`src/rtl/credit_return_fifo.sv`:
```
// Buffering FIFO that coalesces pop-side credits into batched returns for a downstream
// credit counter, flushing partial batches after an idle timeout.
module credit_return_fifo #(
    parameter int unsigned DATA_W   = 32,
    parameter int unsigned DEPTH    = 8,
    parameter int unsigned CREDIT_W = 10,
    parameter int unsigned BATCH    = 4,
    parameter int unsigned TIMEOUT  = 16
) (
    input  logic                    CLK,
    input  logic                    RST,
    input  logic                    enq__ENA,
    input  logic [DATA_W-1:0]       enq_v,
    output logic                    enq__RDY,
    input  logic                    deq__ENA,
    output logic [DATA_W-1:0]       deq,
    output logic                    deq__RDY,
    output logic                    credit__ENA,
    output logic [CREDIT_W-1:0]     credit_v,
    input  logic                    credit__RDY,
    output logic [$clog2(DEPTH):0]  count,
    output logic                    overflow
);

    localparam int unsigned AW = $clog2(DEPTH);
    localparam int unsigned CW = AW + 1;
    localparam int unsigned TW = $clog2(TIMEOUT + 1);

    logic [DATA_W-1:0]   mem_q [DEPTH];
    logic [AW-1:0]       wptr_q, wptr_d;
    logic [AW-1:0]       rptr_q, rptr_d;
    logic [CW-1:0]       count_q, count_d;
    logic [CREDIT_W-1:0] pend_q, pend_d;
    logic [TW-1:0]       timer_q, timer_d;
    logic                ovf_q, ovf_d;
    logic                push, pop, fire;

    always_comb begin
        enq__RDY    = (count_q != CW'(DEPTH)) && !RST;
        deq__RDY    = (count_q != '0) && !RST;
        push        = enq__ENA && enq__RDY;
        pop         = deq__ENA && deq__RDY;
        fire        = (pend_q >= CREDIT_W'(BATCH)) ||
                      ((pend_q != '0) && (timer_q == TW'(TIMEOUT)));
        credit__ENA = fire && credit__RDY && !RST;
        credit_v    = pend_q;
        deq         = mem_q[rptr_q];
        count       = count_q;
        overflow    = ovf_q;
    end

    always_comb begin
        // Pointers wrap for free because DEPTH is a power of two.
        wptr_d  = wptr_q + AW'(push);
        rptr_d  = rptr_q + AW'(pop);
        count_d = count_q + CW'(push) - CW'(pop);
        pend_d  = credit__ENA ? CREDIT_W'(pop) : pend_q + CREDIT_W'(pop);
        timer_d = timer_q;
        if (credit__ENA || (pend_q == '0)) begin
            timer_d = '0;
        end else if (timer_q != TW'(TIMEOUT)) begin
            timer_d = timer_q + TW'(1);
        end
        ovf_d = ovf_q | (enq__ENA && !enq__RDY && !RST);
    end

    always_ff @(posedge CLK) begin
        if (RST) begin
            wptr_q  <= '0;
            rptr_q  <= '0;
            count_q <= '0;
            pend_q  <= '0;
            timer_q <= '0;
            ovf_q   <= 1'b0;
        end else begin
            wptr_q  <= wptr_d;
            rptr_q  <= rptr_d;
            count_q <= count_d;
            pend_q  <= pend_d;
            timer_q <= timer_d;
            ovf_q   <= ovf_d;
        end
    end

    // Storage is never reset; push is already gated off during reset.
    always_ff @(posedge CLK) begin
        if (push) begin
            mem_q[wptr_q] <= enq_v;
        end
    end

endmodule

```
`config.mk`:
```
export PLATFORM = ihp-sg13g2
export DESIGN_NAME = credit_return_fifo
export DESIGN_NICKNAME = d
export VERILOG_FILES = /design/src/rtl/credit_return_fifo.sv
export SDC_FILE = /design/constraint.sdc
export NUM_CORES = 1
export LEC_CHECK = 0
export BUFFER_PORTS_ARGS = -buffer_cell sg13g2_buf_2
export CAP_MARGIN = 20
export CORE_MARGIN = 25
export CORE_UTILIZATION = 41
export CTS_CLUSTER_SIZE = 8
export DETAILED_ROUTE_END_ITERATION = 6
export PLACE_DENSITY = 0.65
export RECOVER_POWER = 50
export SLEW_MARGIN = 20
export SYNTH_ARGS = -nofsm -noshare
export SYNTH_HDL_FRONTEND = slang
export SYNTH_SLANG_ARGS = --single-unit
```
`constraint.sdc`:
```
create_clock -name CLK -period 1.3 [get_ports CLK]
set_input_delay 0.26 -clock CLK [delete_from_list [all_inputs] [get_ports CLK]]
set_output_delay 0.26 -clock CLK [all_outputs]
set_load 0.005 [all_outputs]
```
==> reports/metrics.yaml, run 1 <==
status:
  outcome: "finished with violations"
  violations: "setup timing"
global_routing:
  overflow: 0
  wire_length_of_the_first_global_routing_pass_mm: 62.0
  track_usage_pct: 6.25
  grt_antenna_before_repair: 0
  grt_start_max_net_pins: 9
  via_count_of_the_first_global_routing_pass: 8497
critical_path:
  worst-path-buf-inv: 3
  kind_of_launch_point_of_the_worst_setup_path: "flop"
  r2r_end: "mem_q[6][27]$_DFFE_PP_"
  critical_path_peak_fanout: 7
  ff2ff_setup_slack_ns: -0.02
  crit_chain: "buf_8 -> buf_16 -> mux4_1 -> mux2_1 -> buf_2"
  critPathMaxStageDelay_ns: 0.24
  cp.required_ns: 1.04
  critPathTopFamily: "multiplexers"
  timing.reg2reg.worst_path_depth: 6
  worstSetupEndpointType: "primary output"
  cp.arrival_ns: 1.24
  timing_worst_setup_path_type: "reg -> out"
  crit_path_top_delay_cell: "mux4_1"
  r2r_start: "count[0]$_SDFF_PP0_"
drt:
  antenna_violating_nets_post_route: 0
  detail_route.iter0.violations: 220
  avgRoutedWirePerCell_um: 30.9
  first_pass_iters: 4
  drc: 0
  metal4_wirelength_um: 199
  dr_wl_metal3_mm: 18.7
  wl_metal2_mm: 21.8
  vias_per_cell: 5.64
  via_count: 7426
  drt-total-wl_mm: 40.7
clock_tree:
  worstSkewPairLatency_ns: 0.31
  clock_sinks: 282
  post_cts_hold_buffer_count: 0
  cts-buffers-inserted: 45
  clk_pin_slew_worst_paths_ns: 0.03
  cts_root_buffer: "buf_8"
  tritoncts_clock_tree: "done"
  clock_tree.buffer_depth: 3
  clock_tree.htree_level_count: 3
layout:
  most_frequent_cells_in_the_layout: "tiehi (282), dfrbpq_1 (278), mux2_1 (228)"
  finalNetCount: 1350
  post-route-util_pct: 52.0
  mostFrequentLayoutCell: "tiehi"
  sequential_cell_area_mm2: 0.0138
  fillCellCount: 2968
  area.growth.synth_to_final_pct: 23.7
  antenna_cells: 0
  multiInputGateArea_mm2: 0.00911
  finalNonFillerCells: 1316
  layout-drive-gt1-share_pct: 21.1
floorplan:
  floorplan.io_pins: 87
  coreArea_mm2: 0.0577
  die_h_um: 293
  design.die.area_mm2: 0.0860
  fp-row-count: 63
  start_util_pct: 42.0
  die_width_um: 293
  n_tap_cell: 0
sta:
  period_share_pct: 115
  timing.final.max_slew_violations: 0
  fin_ws_ns: -0.197
  max-slew-margin-rel_pct: 90.3
  tightestPinTransition_ns: 0.244
  grt_setup_unrepaired: "true"
  number_of_setup_violations_in_the_final_report: 36
  timing.final.hold_violations: 0
  drv_fanout: 0
  post-route-min-period_ns: 1.50
  achievable-frequency_ghz: 0.668
  clock-skew-final_ns: 0.0110
min_path:
  worstHoldEndpoint: "mem_q[7][3]$_DFFE_PP_"
  min-delay-path-class: "in -> reg"
  worst_hold_path.num_cells: 2
  hold_path.startpoint: "enq_v[3]"
logic_synthesis:
  synthesis.area_per_instance_um2: 28.2
  proportion_of_synthesized_chip_area_in_sequential_cells_pct: 56.9
  ys_types: 34
  synth_cells: 862
  ys.flop_type: "dfrbpq_1"
  synth_area_mm2: 0.0243
  synth-warning-count: 1
  ys_seq_elements: 282
pwr:
  max-vdd-ir-drop_mv: 22.5
  cell_pwr_density_mw_per_mm2: 761
  leakage_uw: 1.97
job:
  timing.max_cap.violations: 0
placement:
  buffers_on_ports: 86
  globalplace.congestion: 0.488
  hpwlAfterDp_mm: 30.3
  placed_cells_incl_taps: 1252
where the power goes:
group          total (uW)  switching (uW)  internal (uW)
clock network        7650            2580           5070
registers           13200             308          12900
logic                1980             752           1230
total               22800            3640          19200
metal layers:
layer | up-vias | global-route usage, % | share of wire [%]
Metal1 | 4064 | - | -
Metal2 | 3332 | 14.8 | 54
Metal3 | 30 | 10.6 | 46
Metal4 | 0 | 0 | 0.49
Metal5 | - | 0 | 0
kinds of logic after synthesis:
| kind of cell | Yosys count | share of synthesized area (%) |
|---|---|---|
| other | 1 | 0.0299 |
| flip-flops | 282 | 56.9 |
| XOR/XNOR | 14 | 0.837 |
| AND/OR/NAND/NOR | 84 | 3.56 |
| AO/OA/AOI/OAI | 18 | 0.747 |
| multiplexers | 358 | 32.5 |
| buffers and inverters | 105 | 5.40 |
repair_timing:
item / 4_1_cts / 5_1_grt
pin swaps: 6 / 1
setup buffers: 13 / 1
endpoints found under the setup margin: 34 / 35
gates resized for setup: 31 / 7
worst max-delay path by stage:
stage	start	endpoint	slack (ns)	cells after the start
floorplan	RST	mem_q[4][10]$_DFFE_PP_	-0.02	6
global placement	RST	mem_q[2][19]$_DFFE_PP_	-0.1	8
detailed placement	rptr_q[2]$_SDFF_PP0_	deq[17]	-0.32	6
CTS	rptr_q[2]$_SDFF_PP0_	deq[17]	-0.25	6
global route	rptr_q[2]$_SDFF_PP0_	deq[17]	-0.30	6
finish	rptr_q[2]$_SDFF_PP0_	deq[29]	-0.20	5
synth_stat cells (3+ instances only):
library cell	instances	area share, %
buf_1	24	0.72
or2_1	5	0.19
and2_1	4	0.15
nand3_1	6	0.22
mux2_2	65	5.3
nor2_1	20	0.60
xnor2_1	9	0.54
a21oi_1	9	0.34
buf_2	34	1.3
dfrbpq_1	282	57
buf_8	26	2.5
o21ai_1	4	0.15
nor4_2	5	0.45
inv_1	9	0.20
buf_4	11	0.66
nand4_1	10	0.45
nor3_1	8	0.30
a21o_1	3	0.16
nand2_1	4	0.12
mux4_1	64	10
nor2b_1	3	0.11
mux2_1	229	17
xor2_1	5	0.30
nor4_1	8	0.36
flip-flops by register name, indices dropped and copies added, names as in the netlist:
| signal | count |
|---|---|
| count | 4 |
| wptr_q | 3 |
| rptr_q | 3 |
| mem_q | 256 |
| timer_q | 5 |
| credit_v | 10 |
| overflow | 1 |
per-stage QoR:
| step | total power, uW | setup WS, ns | setup TNS (ns) | area (um2) | hold WS, ns |
|---|---|---|---|---|---|
| 6_report | 22800 | -0.197 | -5.03 | 30000 | 0.197 |
| 5_1_grt | 23600 | -0.303 | -13.94 | 30000 | 0.167 |
| 4_1_cts | 23000 | -0.254 | -6.26 | 30200 | 0.169 |
| 3_5_place_dp | 15300 | -0.325 | -10.39 | 27700 | 0.290 |
| 3_3_place_gp | 15300 | -0.0955 | -6.64 | 27700 | 0.283 |
| 2_1_floorplan | 14600 | -0.0224 | -1.38 | 26300 | 0.278 |
final cells by class:
| cell class | instances | share of cell area, % |
|---|---|---|
| tie cells | 282 | 6.82 |
| repair buffers | 218 | 9.72 |
| flip-flops and latches | 282 | 46.0 |
| clock buffers | 50 | 6.90 |
| inverters | 10 | 0.187 |
| multi-input cells | 474 | 30.3 |
No activity file was read; power rests on OpenSTA's default activity.
==> run 2, diff against run 1 <==
Settings changed: CELL_PAD_IN_SITES_DETAIL_PLACEMENT from default to 1, CELL_PAD_IN_SITES_GLOBAL_PLACEMENT from default to 2, PLACE_DENSITY 0.65 to 0.79.
==> run 2 against run 1 <==
  * The run still ends with setup timing unresolved
  * Routed wire length increased by 4.2%
  * Die area unchanged
  * Core utilization increased by 0.19 points
  * Fmax increased by 2.4%
  * Setup slack improved by 0.036 ns
  * Sequential share of layout area decreased by 0.16 points
  * Clock-buffer cell count unchanged
  * Clock skew decreased by 0.0019 ns
  * Clock power increased by 0.7%
  * Combinational power increased by 2%
  * Sequential power about the same
  * Critical path type unchanged
  * Largest cell class unchanged
  * Largest power group unchanged
  * Highest routed layer is now Metal5
==> reports/metrics.yaml, run 2 (synthesis results as in run 1) <==
sta:
  period_share_pct: 112  # -2.8 points
  drv_fanout: 0  # unchanged
  fin_ws_ns: -0.161  # +0.0358 ns
  finalHoldWorstSlack_ns: 0.210  # +0.0129 ns
  tightestPinTransition_ns: 0.265  # +0.0203 ns
  timing.final.max_slew_violations: 0  # unchanged
  achievable-frequency_ghz: 0.684  # +2.4%
  number_of_setup_violations_in_the_final_report: 69  # +92%
  grt_setup_unrepaired: "true"
  max-slew-margin-rel_pct: 89.4  # -0.81 points
  post-route-min-period_ns: 1.46  # -0.0358 ns
  clock-skew-final_ns: 0.00910  # -0.00190 ns
  timing.final.hold_violations: 0  # unchanged
pwr:
  p_sw_uw: 3730  # +2.5%
  power.internal_uw: 19200  # about the same
  seq_power_share_pct: 57.6  # -0.2 points
  cell_pwr_density_mw_per_mm2: 761  # about the same
  leakage_uw: 1.87  # -5.5%
  sw_frac_of_total_pct: 16.2  # +0.33 points
  max-vdd-ir-drop_mv: 14.6  # -35%
  clockPowerShare_pct: 33.6  # about the same
  pwr-share-comb_pct: 8.8  # about the same
layout:
  mostFrequentLayoutCell: "tiehi"
  antenna_cells: 0  # unchanged
  area.growth.synth_to_final_pct: 24.1
  largest_register_ffs: 256  # unchanged
  layout-drive-gt1-share_pct: 21.3  # +0.18 points
  regMostFlops: "mem_q"
  fillCellCount: 3342  # +13%
  finalNetCount: 1348  # -0.15%
  post-route-util_pct: 52.2  # +0.19 points
  final_area_mm2: 0.0301  # +0.36%
  most_frequent_cells_in_the_layout: "tiehi (282), dfrbpq_1 (277), mux2_1 (228)"
global_routing:
  wire_length_of_the_first_global_routing_pass_mm: 65.2  # +5.2%
  track_usage_pct: 6.52  # +0.27 points
  grt_antenna_before_repair: 0  # unchanged
  via_count_of_the_first_global_routing_pass: 8781  # +3.3%
  grt_start_max_net_pins: 9  # unchanged
  overflow: 0  # unchanged
critical_path:
  cp-startpoint: "rptr_q[2]$_SDFF_PP0_"
  timing_worst_setup_path_type: "reg -> out"
  crit_chain: "buf_16 -> buf_16 -> mux4_1 -> mux2_2 -> buf_2"
  kind_of_launch_point_of_the_worst_setup_path: "flop"
  path_common_cell: "buf_16"
  critical_path_peak_fanout: 8  # +1
  cp.arrival_ns: 1.20  # -0.04 ns
  worstSetupEndpointType: "primary output"
  critPathMaxStageDelay_ns: 0.23  # about the same
  r2r_start: "count[0]$_SDFF_PP0_"
  timing.reg2reg.worst_path_depth: 7  # +1
  crit_path_top_delay_cell: "mux4_1"
  crit_end: "deq[28]"
  cp.required_ns: 1.04  # about the same
  r2r_end: "mem_q[4][28]$_DFFE_PP_"
  ff2ff_setup_slack_ns: -0.04  # -0.02 ns
placement:
  globalplace.congestion: 0.483  # -0.96%
  placement.cell_area_mm2: 0.0277  # -0.15%
  dp_worst_setup_slack_ns: -0.161  # +0.164 ns
  buffers_on_ports: 86  # unchanged
  hpwlAfterDp_mm: 31.6  # +4.1%
clock_tree:
  clock_sinks: 282  # unchanged
  clock_tree.htree_level_count: 3  # unchanged
  tritoncts_clock_tree: "done"
  worstSkewPairLatency_ns: 0.31  # about the same
  post_cts_hold_buffer_count: 0  # unchanged
  cts_root_buffer: "buf_8"
  clk_pin_slew_worst_paths_ns: 0.03  # about the same
  cts-buffers-inserted: 45  # unchanged
  clock_tree.buffer_depth: 3  # unchanged
drt:
  drc: 0  # unchanged
  antenna_violating_nets_post_route: 0  # unchanged
  drt-total-wl_mm: 42.4  # +4.2%
  vias_per_cell: 5.72  # +1.4%
  first_pass_iters: 4  # unchanged
  via_count: 7518  # +1.2%
  detail_route.iter0.violations: 233  # +5.9%
  avgRoutedWirePerCell_um: 32.3  # +4.3%
floorplan:
  n_tap_cell: 0  # unchanged
  die_h_um: 293  # unchanged
  fp-row-count: 63  # unchanged
  coreArea_mm2: 0.0577  # unchanged
  design.die.area_mm2: 0.0860  # unchanged
  start_util_pct: 42.0  # unchanged
  die_width_um: 293  # unchanged
  floorplan.io_pins: 87  # unchanged
min_path:
  min-delay-path-class: "in -> reg"
job:
  timing.max_cap.violations: 0  # unchanged
status:
  outcome: "finished with violations"
  violations: "setup timing"
run 2: cell count changes in the layout (fill, tap and decap cells not counted), sizes merged:
cell,change
buf,-2
run 2: worst min path at each step:
stage,from,endpoint,cells past startpoint
after floorplan,overflow$_SDFF_PP0_,overflow$_SDFF_PP0_,2
after global placement,overflow$_SDFF_PP0_,overflow$_SDFF_PP0_,2
after detailed placement,overflow$_SDFF_PP0_,overflow$_SDFF_PP0_,2
after CTS,RST,overflow$_SDFF_PP0_,3
after global routing,enq_v[31],mem_q[7][31]$_DFFE_PP_,2
final,enq_v[23],mem_q[0][23]$_DFFE_PP_,2
run 2: power groups by stage:
| stage | combinational (uW) | sequential [uW] | clock [uW] |
|---|---|---|---|
| after floorplan | 1450 | 13200 | 0 |
| after global placement | 2010 | 13300 | 0 |
| after detailed placement | 2040 | 13300 | 0 |
| after CTS | 2070 | 13200 | 7790 |
| after global routing | 2230 | 13300 | 8110 |
| final | 2020 | 13200 | 7700 |
run 2: routing by layer:
layer | vias to the layer above | part of all wire (%) | wire [um] | GRT usage (%)
Metal1 | 4067 | - | - | -
Metal2 | 3408 | 55 | 23300 | 16.1
Metal3 | 41 | 45 | 18900 | 10.5
Metal4 | 2 | 0.65 | 277 | 0.0602
Metal5 | - | 0.0071 | 3 | 0
run 2: worst max-delay path: cells and delay by family (launching register included):
kind | cells | cell delay [ns]
buffers and inverters | 3 | 0.29
DFF | 1 | 0.21
muxes | 2 | 0.39
run 2: repair_timing:
action | 4_1_cts | 5_1_grt
resized for setup | 32 | 17
setup endpoints to repair | 34 | 55
pin swaps | 4 | 3
gates cloned | 0 | 0
setup buffers | 9 | 4
run 2: metrics by stage:
stage | std cells | TNS (ns) | total power [uW]
3_5_place_dp | 1251 | -19.17 | 15400
3_3_place_gp | 1251 | -16.26 | 15300
5_1_grt | 1314 | -26.66 | 23600
4_1_cts | 1310 | -5.55 | 23100
6_report | 1314 | -5.02 | 22900
2_1_floorplan | 1143 | -1.38 | 14600
run 2: cell type report:
class | count | area [um2] | share of cell area, %
Inverter | 10 | 58.1 | 0.193
Clock buffer | 50 | 2070 | 6.88
Tie cell | 282 | 2050 | 6.79
Sequential cell | 282 | 13800 | 45.9
Timing Repair Buffer | 216 | 3020 | 10.0
Multi-Input combinational cell | 474 | 9110 | 30.2
==> run 3, diff against run 2 <==
Settings changed: CORE_UTILIZATION 41 to 47, PLACE_DENSITY 0.79 to 0.85.
Clock period 1.3 ns to 1.35 ns, I/O delays scaled along.
==> run 3 against run 2 <==
  * Sequential power is 4% lower
  * Largest power group unchanged
  * Via count is 0.67% lower
  * Core utilization is 7.2 points higher
  * Highest routed layer is now Metal4
  * The run still ends with setup timing unresolved
  * Critical path depth is 1 higher
  * Critical endpoint is now deq[13]
==> reports/metrics.yaml, run 3 (synthesis results as in run 1) <==
clock_tree:
  worstSkewPairLatency_ns: 0.31  # about the same
  post_cts_hold_buffer_count: 0  # unchanged
  clock_tree.htree_level_count: 3  # unchanged
  clock_tree.buffer_depth: 3  # unchanged
  tritoncts_clock_tree: "done"
  cts-buffers-inserted: 45  # unchanged
  clk_pin_slew_worst_paths_ns: 0.03  # about the same
  cts_root_buffer: "buf_8"
  clock_sinks: 282  # unchanged
global_routing:
  via_count_of_the_first_global_routing_pass: 8657  # -1.4%
  grt_antenna_before_repair: 0  # unchanged
  track_usage_pct: 7.13  # +0.61 points
  grt_start_max_net_pins: 9  # unchanged
  wire_length_of_the_first_global_routing_pass_mm: 64.1  # -1.7%
  overflow: 0  # unchanged
critical_path:
  cp.required_ns: 1.08  # +0.04 ns
  cp.arrival_ns: 1.23  # +0.03 ns
  critical_path_peak_fanout: 8  # unchanged
  r2r_start: "count[0]$_SDFF_PP0_"
  ff2ff_setup_slack_ns: -0.03  # about the same
  timing.reg2reg.worst_path_depth: 6  # -1
  r2r_end: "mem_q[2][24]$_DFFE_PP_"
  kind_of_launch_point_of_the_worst_setup_path: "flop"
  timing_worst_setup_path_type: "reg -> out"
  worstSetupEndpointType: "primary output"
sta:
  timing.final.max_slew_violations: 0  # unchanged
  setup_tns_ns: -3.45  # +1.57 ns
  number_of_setup_violations_in_the_final_report: 38  # -45%
  post-route-min-period_ns: 1.50
  drv_fanout: 0  # unchanged
  achievable-frequency_ghz: 0.668
  clock-skew-final_ns: 0.0102  # +0.00107 ns
  finalHoldWorstSlack_ns: 0.214  # +0.00348 ns
  grt_setup_unrepaired: "true"
  period_share_pct: 111
  max-slew-margin-rel_pct: 86.7  # -2.7 points
  tightestPinTransition_ns: 0.333  # +0.0681 ns
  timing.final.hold_violations: 0  # unchanged
  fin_ws_ns: -0.148  # +0.0139 ns
min_path:
  hold_path.startpoint: "enq_v[1]"
  worst_hold_path.num_cells: 2  # unchanged
  min-delay-path-class: "in -> reg"
  worstHoldEndpoint: "mem_q[2][1]$_DFFE_PP_"
layout:
  finalNetCount: 1348  # unchanged
  largest_register_ffs: 256  # unchanged
  layout-drive-gt1-share_pct: 21.5  # +0.15 points
  area.growth.synth_to_final_pct: 23.6
  multiInputGateArea_mm2: 0.00909  # -0.20%
  mostFrequentLayoutCell: "tiehi"
  most_frequent_cells_in_the_layout: "tiehi (282), dfrbpq_1 (278), mux2_1 (228)"
  sequential_cell_area_mm2: 0.0138  # about the same
  antenna_cells: 0  # unchanged
  finalNonFillerCells: 1314  # unchanged
  fillCellCount: 2790  # -17%
  regMostFlops: "mem_q"
floorplan:
  design.die.area_mm2: 0.0769  # -11%
  start_util_pct: 48.0  # +6.0 points
  fp-row-count: 59  # -6.3%
  n_tap_cell: 0  # unchanged
  floorplan.io_pins: 87  # unchanged
  coreArea_mm2: 0.0505  # -12%
  die_h_um: 277  # -5.5%
  die_width_um: 277  # -5.5%
drt:
  detail_route.iter0.violations: 206  # -12%
  drc: 0  # unchanged
  vias_per_cell: 5.68  # -0.67%
  avgRoutedWirePerCell_um: 31.8  # -1.6%
  first_pass_iters: 4  # unchanged
  drt-total-wl_mm: 41.7  # -1.6%
  via_count: 7468  # -0.67%
  antenna_violating_nets_post_route: 0  # unchanged
placement:
  hpwlAfterDp_mm: 30.7  # -2.6%
  placed_cells_incl_taps: 1248  # -0.24%
  buffers_on_ports: 86  # unchanged
  globalplace.congestion: 0.485  # +0.43%
pwr:
  cell_pwr_density_mw_per_mm2: 734  # -3.6%
  leakage_uw: 1.41  # -24%
  max-vdd-ir-drop_mv: 7.81  # -46%
job:
  timing.max_cap.violations: 0  # unchanged
status:
  outcome: "finished with violations"
  violations: "setup timing"
## run 3: cell count changes in the layout (fill, tap and decap cells not counted), moves of 2 or more
| cell | previous run | this run |
|---|---|---|
| nor2_2 | 2 | 0 |
| nor2_1 | 18 | 20 |
| buf_4 | 5 | 8 |
| buf_16 | 58 | 54 |
| buf_2 | 90 | 97 |
| buf_1 | 67 | 60 |
## run 3: metal layers
metal	routed length, um	share of wire [%]	global-route usage (%)	up-vias
Metal2	23100	55	17.5	3385
Metal5	0	0	0	-
Metal1	-	-	-	4069
Metal4	113	0.27	0	0
Metal3	18500	44	11.6	14
## run 3: timing repair
item                                    CTS  global route
hold endpoints to repair                  0             0
setup buffers                            13             3
resized for setup                        30             4
pin swaps                                 6             0
endpoints found under the setup margin   34            33
## run 3: worst max path at each step
stage / endpoint / cells past startpoint / from
floorplan: mem_q[4][10]$_DFFE_PP_ / 6 / RST
global placement: mem_q[2][2]$_DFFE_PP_ / 8 / RST
detailed placement: mem_q[2][29]$_DFFE_PP_ / 8 / RST
CTS: deq[13] / 6 / rptr_q[2]$_SDFF_PP0_
global route: deq[13] / 6 / rptr_q[2]$_SDFF_PP0_
finish: deq[13] / 6 / rptr_q[2]$_SDFF_PP0_
## run 3: cell type report
cell class,instances,share of cell area [%]
sequential,282,46.1
tie,282,6.82
clock buffer,50,6.90
multi-input combinational,474,30.3
timing repair buffer,216,9.72
inverter,10,0.187
## run 3: critical path, cell delays in order (launching register included)
cell	delay [ns]
dfrbpq_2	0.21
buf_16	0.10
buf_16	0.08
buf_16	0.08
mux4_1	0.24
mux2_1	0.12
buf_2	0.08
## run 3: metrics by stage
stage	instance area [um2]	util (%)	setup WS [ns]	power [uW]
3_3_place_gp	27600	54.6	-0.0453	14700
5_1_grt	30000	59.4	-0.238	22700
4_1_cts	30100	59.6	-0.192	22200
3_5_place_dp	27600	54.6	-0.0724	14700
2_1_floorplan	26300	-	0.0176	14100
6_report	30000	59.4	-0.148	22000
## run 3: where the power goes
part           switching, uW  internal (uW)
Clock                   2500           4880
Sequential               313          12400
Combinational            727           1170
